--- src/rtl/bcd_seq_conv_pkg.sv ---
// bcd_pkg: shared definitions for the sequential binary-to-BCD converter.
//   state_t    - converter FSM states (IDLE, SHIFT, FINISH)
//   DIGIT_W    - bits per BCD digit
//   cnt_width  - width of a down-counter able to hold the value w
package bcd_pkg;

  typedef enum logic [1:0] {
    IDLE   = 2'd0,
    SHIFT  = 2'd1,
    FINISH = 2'd2
  } state_t;

  localparam int DIGIT_W = 4;

  function automatic int cnt_width(input int w);
    return $clog2(w + 1);
  endfunction

endpackage

--- src/rtl/bcd_seq_conv_if.sv ---
// bcd_seq_conv_if: start/busy/done handshake and data bus of the converter.
//   start, bin              - request and binary operand (master -> slave)
//   busy, done, bcd, ovf    - status and result (slave -> master)
//   blank                   - leading-zero mask, only when BCD_LZB_EN is defined
// Optional feature macro: BCD_LZB_EN
interface bcd_seq_conv_if #(
  parameter int W      = 10,
  parameter int DIGITS = 4
);
  import bcd_pkg::*;

  logic                       start;
  logic [W-1:0]               bin;
  logic                       busy;
  logic                       done;
  logic [DIGIT_W*DIGITS-1:0]  bcd;
  logic                       ovf;
`ifdef BCD_LZB_EN
  logic [DIGITS-1:0]          blank;

  modport master (output start, bin, input busy, done, bcd, ovf, blank);
  modport slave  (input start, bin, output busy, done, bcd, ovf, blank);
`else
  modport master (output start, bin, input busy, done, bcd, ovf);
  modport slave  (input start, bin, output busy, done, bcd, ovf);
`endif

endinterface

--- src/rtl/bcd_seq_conv_add3.sv ---
// bcd_add3: combinational double-dabble digit corrector.
//   din  - scratch BCD digit before the shift
//   dout - din + 3 when din >= 5, otherwise din unchanged
// Adding 3 before a left shift makes a digit >= 5 carry into the next digit
// exactly as a decimal digit >= 10 would after doubling.
module bcd_add3
  import bcd_pkg::*;
(
  input  logic [DIGIT_W-1:0] din,
  output logic [DIGIT_W-1:0] dout
);

  always_comb begin
    dout = (din >= DIGIT_W'(5)) ? din + DIGIT_W'(3) : din;
  end

endmodule

--- src/rtl/bcd_seq_conv.sv ---
// bcd_seq_conv: sequential binary-to-BCD converter (shift-and-add-3),
// converting one input bit per clock.
//   clk  - system clock, rising edge
//   rst  - synchronous active-high reset; aborts a running conversion
//   bus  - bcd_seq_conv_if.slave: start/bin in, busy/done/bcd/ovf(/blank) out
// Parameters: W (input width, 4..16), DIGITS (output digits, 1..5).
// Optional feature macro: BCD_LZB_EN adds the registered leading-zero mask.
// A conversion accepted at edge k yields done/bcd/ovf after edge k+W+1;
// start is accepted in IDLE and FINISH, so a held start gives one
// conversion every W+1 clocks.
module bcd_seq_conv
  import bcd_pkg::*;
#(
  parameter int W      = 10,
  parameter int DIGITS = 4
) (
  input logic          clk,
  input logic          rst,
  bcd_seq_conv_if.slave bus
);

  localparam int CNT_W = cnt_width(W);
  localparam int BCD_W = DIGIT_W * DIGITS;

  state_t             state_reg, state_next;
  logic [W-1:0]       sr_reg, sr_next;
  logic [BCD_W-1:0]   scr_reg, scr_next;
  logic               sticky_reg, sticky_next;
  logic [CNT_W-1:0]   cnt_reg, cnt_next;
  logic               busy_reg, busy_next;
  logic               done_reg, done_next;
  logic [BCD_W-1:0]   bcd_reg, bcd_next;
  logic               ovf_reg, ovf_next;

  logic [BCD_W-1:0]   scr_corr;
  logic [BCD_W-1:0]   scr_shift;
  logic [W-1:0]       sr_shift;
  logic               shift_out;
  logic               accept;

  // One corrector per scratch digit, applied before every shift.
  genvar gi;
  generate
    for (gi = 0; gi < DIGITS; gi++) begin : g_add3
      bcd_add3 u_add3 (
        .din  (scr_reg [gi*DIGIT_W +: DIGIT_W]),
        .dout (scr_corr[gi*DIGIT_W +: DIGIT_W])
      );
    end
  endgenerate

  // Whole chain {digits, shift register} moves left by one; the bit that
  // falls off the top digit feeds the sticky overflow flag.
  always_comb begin
    {shift_out, scr_shift, sr_shift} = {scr_corr, sr_reg, 1'b0};
  end

`ifdef BCD_LZB_EN
  localparam logic [DIGITS-1:0] BLANK_RST = {DIGITS{1'b1}} << 1;

  logic [DIGITS-1:0] blank_reg, blank_next, blank_calc;
  logic              upper_zero;

  // blank[i] set when digit i and all digits above it are zero; digit 0
  // is never blanked so a zero result still shows one "0".
  always_comb begin
    blank_calc = '0;
    upper_zero = 1'b1;
    for (int i = DIGITS - 1; i >= 1; i--) begin
      upper_zero    = upper_zero & (scr_reg[i*DIGIT_W +: DIGIT_W] == '0);
      blank_calc[i] = upper_zero;
    end
  end
`endif

  // FINISH behaves like IDLE for accepting a new request.
  always_comb begin
    accept = bus.start && ((state_reg == IDLE) || (state_reg == FINISH));
  end

  always_comb begin
    state_next  = state_reg;
    sr_next     = sr_reg;
    scr_next    = scr_reg;
    sticky_next = sticky_reg;
    cnt_next    = cnt_reg;
    done_next   = 1'b0;
    bcd_next    = bcd_reg;
    ovf_next    = ovf_reg;
`ifdef BCD_LZB_EN
    blank_next  = blank_reg;
`endif

    case (state_reg)
      IDLE: begin
        state_next = IDLE;
      end
      SHIFT: begin
        sr_next     = sr_shift;
        scr_next    = scr_shift;
        sticky_next = sticky_reg | shift_out;
        cnt_next    = cnt_reg - CNT_W'(1);
        if (cnt_reg == CNT_W'(1)) begin
          state_next = FINISH;
        end
      end
      FINISH: begin
        bcd_next   = scr_reg;
        ovf_next   = sticky_reg;
        done_next  = 1'b1;
`ifdef BCD_LZB_EN
        blank_next = blank_calc;
`endif
        state_next = IDLE;
      end
      default: begin
        state_next = IDLE;
      end
    endcase

    if (accept) begin
      sr_next     = bus.bin;
      scr_next    = '0;
      sticky_next = 1'b0;
      cnt_next    = CNT_W'(W);
      state_next  = SHIFT;
    end

    busy_next = (state_next == SHIFT);
  end

  always_ff @(posedge clk) begin
    if (rst) begin
      state_reg  <= IDLE;
      sr_reg     <= '0;
      scr_reg    <= '0;
      sticky_reg <= 1'b0;
      cnt_reg    <= '0;
      busy_reg   <= 1'b0;
      done_reg   <= 1'b0;
      bcd_reg    <= '0;
      ovf_reg    <= 1'b0;
`ifdef BCD_LZB_EN
      blank_reg  <= BLANK_RST;
`endif
    end else begin
      state_reg  <= state_next;
      sr_reg     <= sr_next;
      scr_reg    <= scr_next;
      sticky_reg <= sticky_next;
      cnt_reg    <= cnt_next;
      busy_reg   <= busy_next;
      done_reg   <= done_next;
      bcd_reg    <= bcd_next;
      ovf_reg    <= ovf_next;
`ifdef BCD_LZB_EN
      blank_reg  <= blank_next;
`endif
    end
  end

  assign bus.busy  = busy_reg;
  assign bus.done  = done_reg;
  assign bus.bcd   = bcd_reg;
  assign bus.ovf   = ovf_reg;
`ifdef BCD_LZB_EN
  assign bus.blank = blank_reg;
`endif

endmodule
--- src/flat_wrapper.sv ---
// flat-port wrapper written by rule: the top's interface ports become plain ports
module bcd_seq_conv_flat import bcd_pkg::*;
#(
  parameter int W      = 10,
  parameter int DIGITS = 4
)
  (clk, rst, bus_start, bus_bin, bus_busy, bus_done, bus_bcd, bus_ovf);
  bcd_seq_conv_if #(.W(W), .DIGITS(DIGITS)) bus_i ();
  input logic clk;
  input logic rst;
  input wire logic [$bits(bus_i.start)-1:0] bus_start;
  input wire logic [$bits(bus_i.bin)-1:0] bus_bin;
  output wire logic [$bits(bus_i.busy)-1:0] bus_busy;
  output wire logic [$bits(bus_i.done)-1:0] bus_done;
  output wire logic [$bits(bus_i.bcd)-1:0] bus_bcd;
  output wire logic [$bits(bus_i.ovf)-1:0] bus_ovf;
  assign bus_i.start = bus_start;
  assign bus_i.bin = bus_bin;
  assign bus_busy = bus_i.busy;
  assign bus_done = bus_i.done;
  assign bus_bcd = bus_i.bcd;
  assign bus_ovf = bus_i.ovf;
  bcd_seq_conv #(.W(W), .DIGITS(DIGITS)) u_core (.clk(clk), .rst(rst), .bus(bus_i));
endmodule
--- config.mk ---
export PLATFORM = ihp-sg13g2
export DESIGN_NAME = bcd_seq_conv_flat
export DESIGN_NICKNAME = d
export VERILOG_FILES = /design/src/rtl/bcd_seq_conv_pkg.sv /design/src/rtl/bcd_seq_conv_if.sv /design/src/rtl/bcd_seq_conv_add3.sv /design/src/rtl/bcd_seq_conv.sv /design/src/flat_wrapper.sv
export SDC_FILE = /design/constraint.sdc
export NUM_CORES = 1
export LEC_CHECK = 0
export ABC_AREA = 1
export BUFFER_PORTS_ARGS = -buffer_cell sg13g2_buf_2
export CAP_MARGIN = 10
export CORE_MARGIN = 24
export CORE_UTILIZATION = 49
export CTS_CLUSTER_DIAMETER = 150
export DETAILED_ROUTE_END_ITERATION = 6
export GPL_ROUTABILITY_DRIVEN = 0
export MAX_ROUTING_LAYER = Metal4
export PLACE_DENSITY = 0.72
export RECOVER_POWER = 100
export SETUP_SLACK_MARGIN = 0.2
export SYNTH_ARGS = -nofsm -noshare
export SYNTH_HDL_FRONTEND = slang
export SYNTH_SLANG_ARGS = --single-unit
--- constraint.sdc ---
create_clock -name clk -period 1.1 [get_ports clk]
set_clock_uncertainty 0.15 [all_clocks]
set_input_delay 0.11 -clock clk [delete_from_list [all_inputs] [get_ports clk]]
set_output_delay 0.11 -clock clk [all_outputs]
set_load 0.01 [all_outputs]
==> results of run 1 <==
[cells by family after synthesis]
group           Yosys count
compound gates          104
xor+xnor                  4
buf+inv                  46
flops                    51
other cells               1
simple gates             58
[area by class of cell]
cell class	instances	area, sq um
fillers	415	2478
clock buffers	11	145.2
inverters	34	234.1
flip-flops and latches	51	2513
repair buffers	82	1134
multi-input cells	166	1589
clock inverters	5	27.22
tie cells	51	370.1
[power groups by stage]
stage | Sequential [mW] | Combinational (mW) | Clock (mW)
after floorplan | 2.67 | 0.218 | 0
after CTS | 2.65 | 0.380 | 0.772
after detailed placement | 2.68 | 0.291 | 0
final | 2.65 | 0.472 | 0.749
after global placement | 2.68 | 0.285 | 0
after global routing | 2.65 | 0.521 | 0.849
[tightest hold or removal path, stage by stage]
cell and delay [ns]:
buf_2 0.09, inv_2 0.10, o21ai_1 0.06, a21oi_1 0.03
[layer usage]
metal / GRT usage / vias to the layer above
Metal1: - / 1150
Metal2: 0.1669 / 902
Metal3: 0.08508 / 71
Metal4: 0.002812 / 0
Metal5: - / -
[how the worst max path moves through the flow]
stage	startpoint	end
after floorplan	u_core.state_reg[0]	u_core.cnt_reg[3]
after global placement	u_core.state_reg[0]	u_core.scr_reg[9]
after detailed placement	u_core.state_reg[0]	u_core.scr_reg[10]
after CTS	u_core.state_reg[0]	u_core.sticky_reg
after global routing	u_core.state_reg[0]	u_core.sr_reg[0]
final	u_core.state_reg[0]	u_core.sr_reg[0]
[placed cells by master (no fill, tap or decap)]
cell type	n
a21oi_1	39
nand4_1	2
dlygate4sd3_1	10
dfrbpq_1	43
nand2_2	5
nand2b_1	2
inv_4	3
nand3_1	3
inv_1	30
buf_8	11
nor2_1	13
inv_2	4
buf_16	6
xnor2_1	4
a21oi_2	7
o21ai_1	51
nor2b_1	1
a221oi_1	3
buf_4	9
inv_8	2
buf_1	35
buf_2	22
nand2_1	15
nor3_1	3
nor3_2	2
nor2b_2	1
tiehi	51
a22oi_1	4
dfrbpq_2	8
nor2_2	11
[per-stage QoR]
| stage | cell area, sq um | std cells | hold slack, ns | util | setup WS (ns) |
|---|---|---|---|---|---|
| floorplan | 4728 | 314 | 0.06531 | - | 0.1545 |
| global placement | 5100 | 359 | 0.1289 | 0.6006 | 0.06046 |
| detailed placement | 5100 | 359 | 0.1449 | 0.6006 | 0.04021 |
| CTS | 5730 | 396 | 0.01533 | 0.6748 | 0.1074 |
| global route | 6013 | 400 | 0.03026 | 0.7081 | -0.01810 |
| finish | 6013 | 400 | 0.03239 | 0.7081 | 0.02572 |
[timing repair]
| item | in CTS | in global routing |
|---|---|---|
| setup endpoints to repair | 47 | 51 |
| pin swaps | 7 | 14 |
| hold buffers | 10 | 0 |
| gates resized for setup | 43 | 32 |
| hold endpoints to repair | 14 | 0 |
| setup buffers | 11 | 4 |
==> summary.md, run 1 <==
| Metric | Value |
|---|---|
| Ant diodes | `0` |
| Share of layout cells above drive strength 1 | `0.2275` |
| HP Start | `rst` |
| All-Layer GR Usage | `0.08493` |
| Lkg Pwr | `about 190 nW` |
| Vias post-DR | `2123` |
| Clock slew at reported path FFs | `about 0.06 ns` |
| Setup tns final | `0 ns` |
| Total CTS buffers | `9` |
| CP top delay family | `simple AND/OR/NAND/NOR gates` |
| Power Total | `3.872 mW` |
| Seq/Total Area, Yosys | `0.5810` |
| Worst path max stage delay | `about 0.20 ns` |
| Area Growth Syn to Fin | `39.83%` |
| DR WL Metal4 | `419 um` |
| # IOs | `32` |
| CP Depth | `7` |
| Synth top area share | `0.5810` |
| CTS max path bufs | `2` |
| Synth Flop Type | `dfrbpq_1` |
| Final setup vio count | `0` |
| Critical-path top delay cell | `dfrbpq_2` |
| WL Metal3 | `3351 um` |
| RR Startpoint | `u_core.state_reg[0]` |
| CP required | `1.06 ns` |
| Max Used Layer | `Metal4` |
| I/O Buffers | `31` |
| Die W | `between 100 and 150 um` |
| FF-to-FF End | `u_core.sr_reg[0]` |
| Top cells by area, synth | `dfrbpq_1, o21ai_1, a21oi_1` |
| Pwr Density | `644.0 mW/mm^2` |
| Avg Synthesized Cell Area | `about 16 sq um` |
| Synth cell types | `22` |
| Post-DR wirelength/cell | `between 20 and 25 um` |
| WS Path Type | `reg -> reg` |
| Sequential power share | `0.685` |
| Vias/cell | `5.308` |
| Drt drc | `0` |
| Final Net Count | `408` |
| Row count | `24` |
| Cells on worst reg2reg path | `7` |
| Clk pwr share | `0.193` |
| Mapped Area | `0.004300 sq mm` |
| Hold Vio Cnt, Final | `0` |
| Peak Freq | `between 900 and 1000 MHz` |
| Vias in the first global route | `~2200` |
| Compound-Gate Fraction of Synth Area | `0.2249` |
| Final WL | `a little under 9000 um` |
| GR Overflow Total | `0` |
| Max-fanout violation count | `0` |
| Critical Path AT | `about 1.0 ns` |
| CP Capture Type | `flip-flop` |
| Max Fanout on Critical Path | `4` |
| Root Driver | `buf_4` |
| Post-synth top cells | `dfrbpq_1, o21ai_1, a21oi_1` |
| Max Cap Viol | `0` |
| Proportion of synthesized area in mux cells | `0` |
| Largest net degree at the start of global routing | `9` |
| TritonCTS clock tree | `built` |
| Slew Viols, Final | `0` |
| Routed Antenna Nets | `0` |
| Reg-to-reg slack, setup | `0.03 ns` |
| Area leader, netlist | `dfrbpq_1` |
| Type of origin of the critical path | `flip-flop` |
| 1st-pass router iterations | `4` |
| Minimum clock period | `1.074 ns` |
| Largest family of logic cells by synthesized area | `compound AO/OA/AOI/OAI gates` |
| Flop and latch count out of synthesis | `51` |
| Pint | `3.173 mW` |
| Tapcells | `0` |
| Simple-Gate Fraction of Synth Area | `0.1089` |
| Relative slew slack | `0.9088` |
| Initial Util | `0.5064` |
| Clk sink count | `51` |
| DR iter-0 viols | `168` |
| Die Height | `141.7 um` |
| IR drop worst, VDD | `9392 uV` |
| Initial antenna violation count | `0` |
| RSZ-0062 raised after global routing | `yes` |
| CP Buf/Inv Count | `3` |
| Global-route wire length before repair | `13490 um` |
| Worst Max-Slew Pin Slew | `0.2286 ns` |
| XOR/XNOR share of the synthesized area | `0.01350` |
| Status | `finished clean` |
| DP HPWL | `5768 um` |
| Critical path cell sequence | `inv_4 -> nor2_2 -> nor2_2 -> buf_8 -> buf_1 -> a22oi_1 -> nor2_1` |
| Net switching power | `0.6996 mW` |
| Mapped Cells | `264` |
| Worst-Skew Late Latency | `0.24 ns` |
| Comb power frac | `0.122` |
| Crit share post-route | `0.9766` |
| H-Tree Level Count | `3` |
| Hold Path Class | `in -> reg` |
| Hold Path End | `u_core.sr_reg[3]` |
| Switching Fraction | `0.1807` |
| Metal2 Routed Length | `between 5000 and 6000 um` |
| Core box area | `0.008491 sq mm` |
| Die ar. | `0.02007 sq mm` |
| Hold path cells | `4` |
| Crit path top cell by count | `nor2_2` |
| Synth warn | `1` |
(Power assumes the default switching activity.)
==> run 2: changes to the inputs <==
--- a/config.mk
+++ b/config.mk
@@ -8,6 +8,7 @@
 export ABC_AREA = 1
 export BUFFER_PORTS_ARGS = -buffer_cell sg13g2_buf_2
 export CAP_MARGIN = 10
+export CORE_ASPECT_RATIO = 0.75
 export CORE_MARGIN = 24
 export CORE_UTILIZATION = 49
 export CTS_CLUSTER_DIAMETER = 150
==> summary.md, run 2 (synthesis gave the netlist of run 1 again) <==
| Metric | Value |
|---|---|
| Status | `finished clean (unchanged)` |
| Die ar. | `0.02017 sq mm (was 0.02007 sq mm)` |
| Commonest cells after routing, fill and taps aside | `o21ai_1, tiehi, dfrbpq_1 (unchanged)` |
| Worst-Skew Late Latency | `0.24 ns (about the same)` |
| Pwr Density | `652.0 mW/mm^2 (was 644.0 mW/mm^2)` |
| Fin area | `0.005890 sq mm (was 0.006013 sq mm)` |
| Power Total | `3.840 mW (was 3.872 mW)` |
| Area Growth Syn to Fin | `36.96% (was 39.83%)` |
| HP Start | `bus_bin[1] (was rst)` |
| IR drop worst, VDD | `8217 uV (was 9392 uV)` |
| Final setup vio count | `0 (unchanged)` |
| Critical path cell sequence | `inv_4 -> nand2_2 -> inv_2 -> nor2_2 -> buf_1 -> o21ai_1 -> a21oi_1 (was inv_4 -> nor2_2 -> nor2_2 -> buf_8 -> buf_1 -> a22oi_1 -> nor2_1)` |
| Hold WS | `0.01300 ns (was 0.03239 ns)` |
| Crit share post-route | `0.9559 (was 0.9766)` |
| Max Cap Viol | `0 (unchanged)` |
| Lkg Pwr | `182.3 nW (was 194.4 nW)` |
| Worst path max stage delay | `0.21 ns (was 0.20 ns)` |
| DP HPWL | `5830 um (was 5768 um)` |
| All-Layer GR Usage | `0.08205 (was 0.08493)` |
| Core box area | `0.008165 sq mm (was 0.008491 sq mm)` |
| Setup tns final | `0 ns (unchanged)` |
| FF-to-FF End | `u_core.scr_reg[12] (was u_core.sr_reg[0])` |
| 1st-pass router iterations | `4 (unchanged)` |
| Worst Max-Slew Pin Slew | `0.1952 ns (was 0.2286 ns)` |
| Critical Path AT | `1.02 ns (was 1.04 ns)` |
| Die W | `156.2 um (was 141.7 um)` |
| Metal2 Routed Length | `4520 um (was 5102 um)` |
| Total CTS buffers | `9 (unchanged)` |
| Vias/cell | `5.382 (was 5.308)` |
| Initial antenna violation count | `0 (unchanged)` |
| Hold Vio Cnt, Final | `0 (unchanged)` |
| Slew Viols, Final | `0 (unchanged)` |
| I/O Buffers | `31 (unchanged)` |
| GR Overflow Total | `0 (unchanged)` |
| TritonCTS clock tree | `built (unchanged)` |
| Critical-path top delay cell | `dfrbpq_2 (unchanged)` |
| Vias in the first global route | `2161 (was 2174)` |
| Reg-to-reg slack, setup | `0.05 ns (was 0.03 ns)` |
| Routed Antenna Nets | `0 (unchanged)` |
| Vias post-DR | `2169 (was 2123)` |
| Hold Path Class | `in -> reg (unchanged)` |
| Tapcells | `0 (unchanged)` |
| Peak Freq | `951.1 MHz (was 930.9 MHz)` |
| Worst Setup SP | `u_core.state_reg[0] (unchanged)` |
| Max-fanout violation count | `0 (unchanged)` |
| WS Path Type | `reg -> reg (unchanged)` |
| Largest net degree at the start of global routing | `9 (unchanged)` |
| Root Driver | `buf_4 (unchanged)` |
| Placed cells | `358 (was 359)` |
| CTS max path bufs | `2 (unchanged)` |
| CP Capture Type | `flip-flop (unchanged)` |
| Share of layout cells above drive strength 1 | `0.1861 (was 0.2275)` |
| H-Tree Level Count | `3 (unchanged)` |
| RR Startpoint | `u_core.state_reg[0] (unchanged)` |
| Minimum clock period | `1.051 ns (was 1.074 ns)` |
| Row count | `20 (was 24)` |
| CP required | `1.07 ns (was 1.06 ns)` |
| Final Net Count | `411 (was 408)` |
| RSZ-0062 raised after global routing | `yes (unchanged)` |
| Initial Util | `0.5267 (was 0.5064)` |
| Max Fanout on Critical Path | `6 (was 4)` |
| Drt drc | `0 (unchanged)` |
| Clock slew at reported path FFs | `0.05 ns (was 0.06 ns)` |
| DR iter-0 viols | `102 (was 168)` |
| WL Metal3 | `3713 um (was 3351 um)` |
| Post-Place Cell Area | `0.005104 sq mm (was 0.005100 sq mm)` |
| Hold Path End | `u_core.sr_reg[1] (was u_core.sr_reg[3])` |
| Relative slew slack | `0.9222 (was 0.9088)` |
| Ant diodes | `0 (unchanged)` |
| Post-DR wirelength/cell | `21.13 um (was 22.18 um)` |
| # IOs | `32 (unchanged)` |
| Clk sink count | `51 (unchanged)` |
| Final WL | `8515 um (was 8873 um)` |
| Layout Cells excl Fill | `403 (was 400)` |
| Type of origin of the critical path | `flip-flop (unchanged)` |
| Cells on worst reg2reg path | `7 (unchanged)` |
| DR WL Metal4 | `281 um (was 419 um)` |
| Die Height | `129.1 um (was 141.7 um)` |
| Global-route wire length before repair | `13120 um (was 13490 um)` |
| Hold path cells | `5 (was 4)` |
## run 2: changes by cell type in the layout (fill, tap and decap cells not counted), sizes merged
cell | before | now
buf | 83 | 84
dlygate4sd3 | 10 | 12
## run 2: power by group
group	switching [mW]	internal (mW)
registers	0.0380	2.61
clock network	0.427	0.336
logic	0.234	0.197
total	0.698	3.14
## run 2: per-layer routing
layer / global-route usage / part of all wire
Metal2: 0.1420 / 0.53
Metal3: 0.09762 / 0.44
Metal4: 0.001399 / 0.033
Metal5: - / 0
## run 2: worst max-delay path by stage
stage / endpoint / depth (start not counted)
after floorplan: u_core.cnt_reg[3] / 6
after global placement: u_core.sr_reg[8] / 6
after detailed placement: u_core.scr_reg[8] / 6
after CTS: u_core.sr_reg[0] / 7
after global routing: u_core.scr_reg[12] / 7
final: u_core.scr_reg[12] / 7
## run 2: what timing repair did
action	4_1_cts	5_1_grt
cloned	0	0
hold buffers	12	0
endpoints found under the hold margin	10	0
endpoints found under the setup margin	44	51
setup buffers	14	3
resized for setup	36	24
pin swaps	9	13
## run 2: per-stage QoR
| stage | worst slack, ns | utilization |
|---|---|---|
| final | 0.04854 | 0.7213 |
| after global placement | 0.07796 | 0.6251 |
| after floorplan | 0.1545 | - |
| after CTS | 0.09586 | 0.7167 |
| after global routing | -0.03168 | 0.7213 |
| after detailed placement | 0.02024 | 0.6251 |
## run 2: area by class of cell
| cell class | instances | area, sq um |
|---|---|---|
| clock buffers | 11 | 145.2 |
| clock inverters | 5 | 27.22 |
| fillers | 365 | 2275 |
| inverters | 34 | 208.7 |
| multi-input cells | 166 | 1580 |
| flip-flops and latches | 51 | 2504 |
| tie cells | 51 | 370.1 |
| repair buffers | 85 | 1054 |
## run 2: critical path, delay by kind of cell (launching register included)
| kind | cells | cell delay (ns) |
|---|---|---|
| buffers and inverters | 3 | 0.25 |
| flip-flops | 1 | 0.21 |
| AO/OA/AOI/OAI | 2 | 0.18 |
| AND/OR/NAND/NOR | 2 | 0.14 |
==> run 3: changes to the inputs <==
--- a/config.mk
+++ b/config.mk
@@ -10,12 +10,12 @@
 export CAP_MARGIN = 10
 export CORE_ASPECT_RATIO = 0.75
 export CORE_MARGIN = 24
-export CORE_UTILIZATION = 49
+export CORE_UTILIZATION = 40
 export CTS_CLUSTER_DIAMETER = 150
 export DETAILED_ROUTE_END_ITERATION = 6
 export GPL_ROUTABILITY_DRIVEN = 0
 export MAX_ROUTING_LAYER = Metal4
-export PLACE_DENSITY = 0.72
+export PLACE_DENSITY = 0.61
 export RECOVER_POWER = 100
 export SETUP_SLACK_MARGIN = 0.2
 export SYNTH_ARGS = -nofsm -noshare
==> summary.md, run 3 (synthesis gave the netlist of run 1 again) <==
| Metric | Value |
|---|---|
| Hold Path Class | `in -> reg (unchanged)` |
| Hold Path End | `u_core.sr_reg[1] (unchanged)` |
| Worst-Skew Late Latency | `0.24 ns (about the same)` |
| Critical-path top delay cell | `dfrbpq_2 (unchanged)` |
| CP required | `1.06 ns (was 1.07 ns)` |
| Minimum clock period | `1.077 ns (was 1.051 ns)` |
| Clk sink count | `51 (unchanged)` |
| Reg-to-reg slack, setup | `0.02 ns (was 0.05 ns)` |
| Type of origin of the critical path | `flip-flop (unchanged)` |
| Cells on worst reg2reg path | `8 (was 7)` |
| CP top delay family | `buffers and inverters (unchanged)` |
| Switching Fraction | `0.1787 (was 0.1819)` |
| All-Layer GR Usage | `0.06608 (was 0.08205)` |
| Final WL | `8306 um (was 8515 um)` |
| IR drop worst, VDD | `9009 uV (was 8217 uV)` |
| GR Overflow Total | `0 (unchanged)` |
| Die W | `167.7 um (was 156.2 um)` |
| Initial antenna violation count | `0 (unchanged)` |
| RSZ-0062 raised after global routing | `yes (unchanged)` |
| WS Path Type | `reg -> reg (unchanged)` |
| Share of layout cells above drive strength 1 | `0.2236 (was 0.1861)` |
| Final setup vio count | `0 (unchanged)` |
| Clock slew at reported path FFs | `0.05 ns (about the same)` |
| Crit path top cell by count | `buf_1` |
| Ant diodes | `0 (unchanged)` |
| Total CTS buffers | `9 (unchanged)` |
| Status | `finished clean (unchanged)` |
| 1st-pass router iterations | `4 (unchanged)` |
| HP Start | `bus_bin[1] (unchanged)` |
| Initial Util | `0.4138 (was 0.5267)` |
| Crit share post-route | `0.9789 (was 0.9559)` |
| Row count | `23 (was 20)` |
| Vias/cell | `5.256 (was 5.382)` |
| Critical path cell sequence | `inv_4 -> buf_1 -> buf_1 -> nand2_2 -> inv_8 -> buf_16 -> o21ai_1 -> a21oi_1 (was inv_4 -> nand2_2 -> inv_2 -> nor2_2 -> buf_1 -> o21ai_1 -> a21oi_1)` |
| CP Buf/Inv Count | `5 (was 3)` |
| H-Tree Level Count | `3 (unchanged)` |
| Clk pwr share | `0.189 (was 0.199)` |
| RR Startpoint | `u_core.state_reg[0] (unchanged)` |
| Pwr Density | `633.1 mW/mm^2 (was 652.0 mW/mm^2)` |
| Drt drc | `0 (unchanged)` |
| Worst path max stage delay | `0.20 ns (was 0.21 ns)` |
| Max-fanout violation count | `0 (unchanged)` |
| Vias post-DR | `2139 (was 2169)` |
| CTS max path bufs | `2 (unchanged)` |
| Slew Viols, Final | `0 (unchanged)` |
| Core box area | `0.01039 sq mm (was 0.008165 sq mm)` |
| Die Height | `137.8 um (was 129.1 um)` |
| Max Cap Viol | `0 (unchanged)` |
| TritonCTS clock tree | `built (unchanged)` |
| Comb power frac | `0.122 (was 0.112)` |
| DP HPWL | `5764 um (was 5830 um)` |
| Peak Freq | `928.7 MHz (was 951.1 MHz)` |
| Post-DR wirelength/cell | `20.41 um (was 21.13 um)` |
| Setup tns final | `0 ns (unchanged)` |
| Max Fanout on Critical Path | `8 (was 6)` |
| Relative slew slack | `0.9251 (was 0.9222)` |
| Hold Vio Cnt, Final | `0 (unchanged)` |
| Final Net Count | `417 (was 411)` |
| # IOs | `32 (unchanged)` |
| Net switching power | `0.6866 mW (was 0.6985 mW)` |
| Worst Max-Slew Pin Slew | `0.1879 ns (was 0.1952 ns)` |
| Routed Antenna Nets | `0 (unchanged)` |
| I/O Buffers | `31 (unchanged)` |
| Area Growth Syn to Fin | `41.14% (was 36.96%)` |
| Tapcells | `0 (unchanged)` |
| Hold path cells | `5 (unchanged)` |
| Largest net degree at the start of global routing | `9 (unchanged)` |
| Commonest cells after routing, fill and taps aside | `o21ai_1, tiehi, dfrbpq_1 (unchanged)` |
| Die ar. | `0.02311 sq mm (was 0.02017 sq mm)` |
| Sequential power share | `0.689 (about the same)` |
| FF-to-FF End | `u_core.bus.bcd[10] (was u_core.scr_reg[12])` |
| Global-route wire length before repair | `12760 um (was 13120 um)` |
| Critical Path AT | `1.04 ns (was 1.02 ns)` |
| Lkg Pwr | `303.4 nW (was 182.3 nW)` |
| Power Total | `3.843 mW (was 3.840 mW)` |
| Fill count | `588 (was 365)` |
| Vias in the first global route | `2196 (was 2161)` |
| Pint | `3.156 mW (was 3.141 mW)` |
| Multi-input logic area | `0.001604 sq mm (was 0.001580 sq mm)` |
| DR iter-0 viols | `78 (was 102)` |
| CP Capture Type | `flip-flop (unchanged)` |
| Root Driver | `buf_4 (unchanged)` |
| Sequential cell area | `0.002504 sq mm (unchanged)` |
-- run 3: changes by cell type in the layout (fill, tap and decap cells not counted), sizes merged --
| cell | before | now |
|---|---|---|
| buf | 84 | 89 |
| dlygate4sd3 | 12 | 11 |
-- run 3: what timing repair did --
action                                 4_1_cts  5_1_grt
setup endpoints to repair                   47       51
gates resized for setup                     39       34
endpoints found under the hold margin       10        0
setup buffers                               12       11
hold buffers                                11        0
pin swaps                                   16       12
-- run 3: worst max-delay path by stage --
stage | end | cells past startpoint | slack [ns] | startpoint
2_1_floorplan | u_core.cnt_reg[3] | 6 | 0.15 | u_core.state_reg[0]
3_3_place_gp | u_core.scr_reg[10] | 6 | 0.07 | u_core.state_reg[0]
3_5_place_dp | u_core.scr_reg[10] | 6 | 0.02 | u_core.state_reg[0]
4_1_cts | u_core.scr_reg[11] | 7 | 0.08 | u_core.state_reg[0]
5_1_grt | u_core.cnt_reg[3] | 8 | -0.04 | u_core.state_reg[0]
6_report | u_core.bus.bcd[10] | 8 | 0.02 | u_core.state_reg[0]
-- run 3: per-layer routing --
layer   global-route usage  up-vias  routed length, um
Metal1                   -     1166                  -
Metal2              0.1100      946               4422
Metal3             0.08338       27               3751
Metal4                   0        0                132
Metal5                   -        -                  0
-- run 3: cell type report --
| type | count | area share |
|---|---|---|
| clock inverter | 5 | 0.004484 |
| timing repair buffer | 91 | 0.2003 |
| inverter | 34 | 0.03587 |
| clock buffer | 9 | 0.02152 |
| multi-input combinational | 166 | 0.2643 |
| tie | 51 | 0.06099 |
| sequential | 51 | 0.4126 |
-- run 3: metrics by stage --
step           instances  hold slack (ns)  utilization  worst slack, ns  instance area, sq um
2_1_floorplan        314          0.06531            -           0.1545                  4728
3_3_place_gp         359           0.1288       0.4886          0.06978                  5077
3_5_place_dp         359           0.1298       0.4886          0.01533                  5077
4_1_cts              396         0.004653       0.5528          0.07604                  5744
5_1_grt              407          0.02409       0.5841         -0.03958                  6069
6_report             407          0.01275       0.5841          0.02321                  6069
-- run 3: power groups by stage --
stage	clock (mW)	sequential, mW	combinational (mW)
after global placement	0	2.68	0.292
after detailed placement	0	2.68	0.294
after global routing	0.826	2.65	0.520
final	0.726	2.65	0.470
after CTS	0.754	2.64	0.396
after floorplan	0	2.67	0.218
-- run 3: tightest hold or removal path, delay by kind of cell --
| kind | cells | cell delay [ns] |
|---|---|---|
| buf+inv | 1 | 0.06 |
| simple gates | 2 | 0.10 |
| compound gates | 2 | 0.10 |
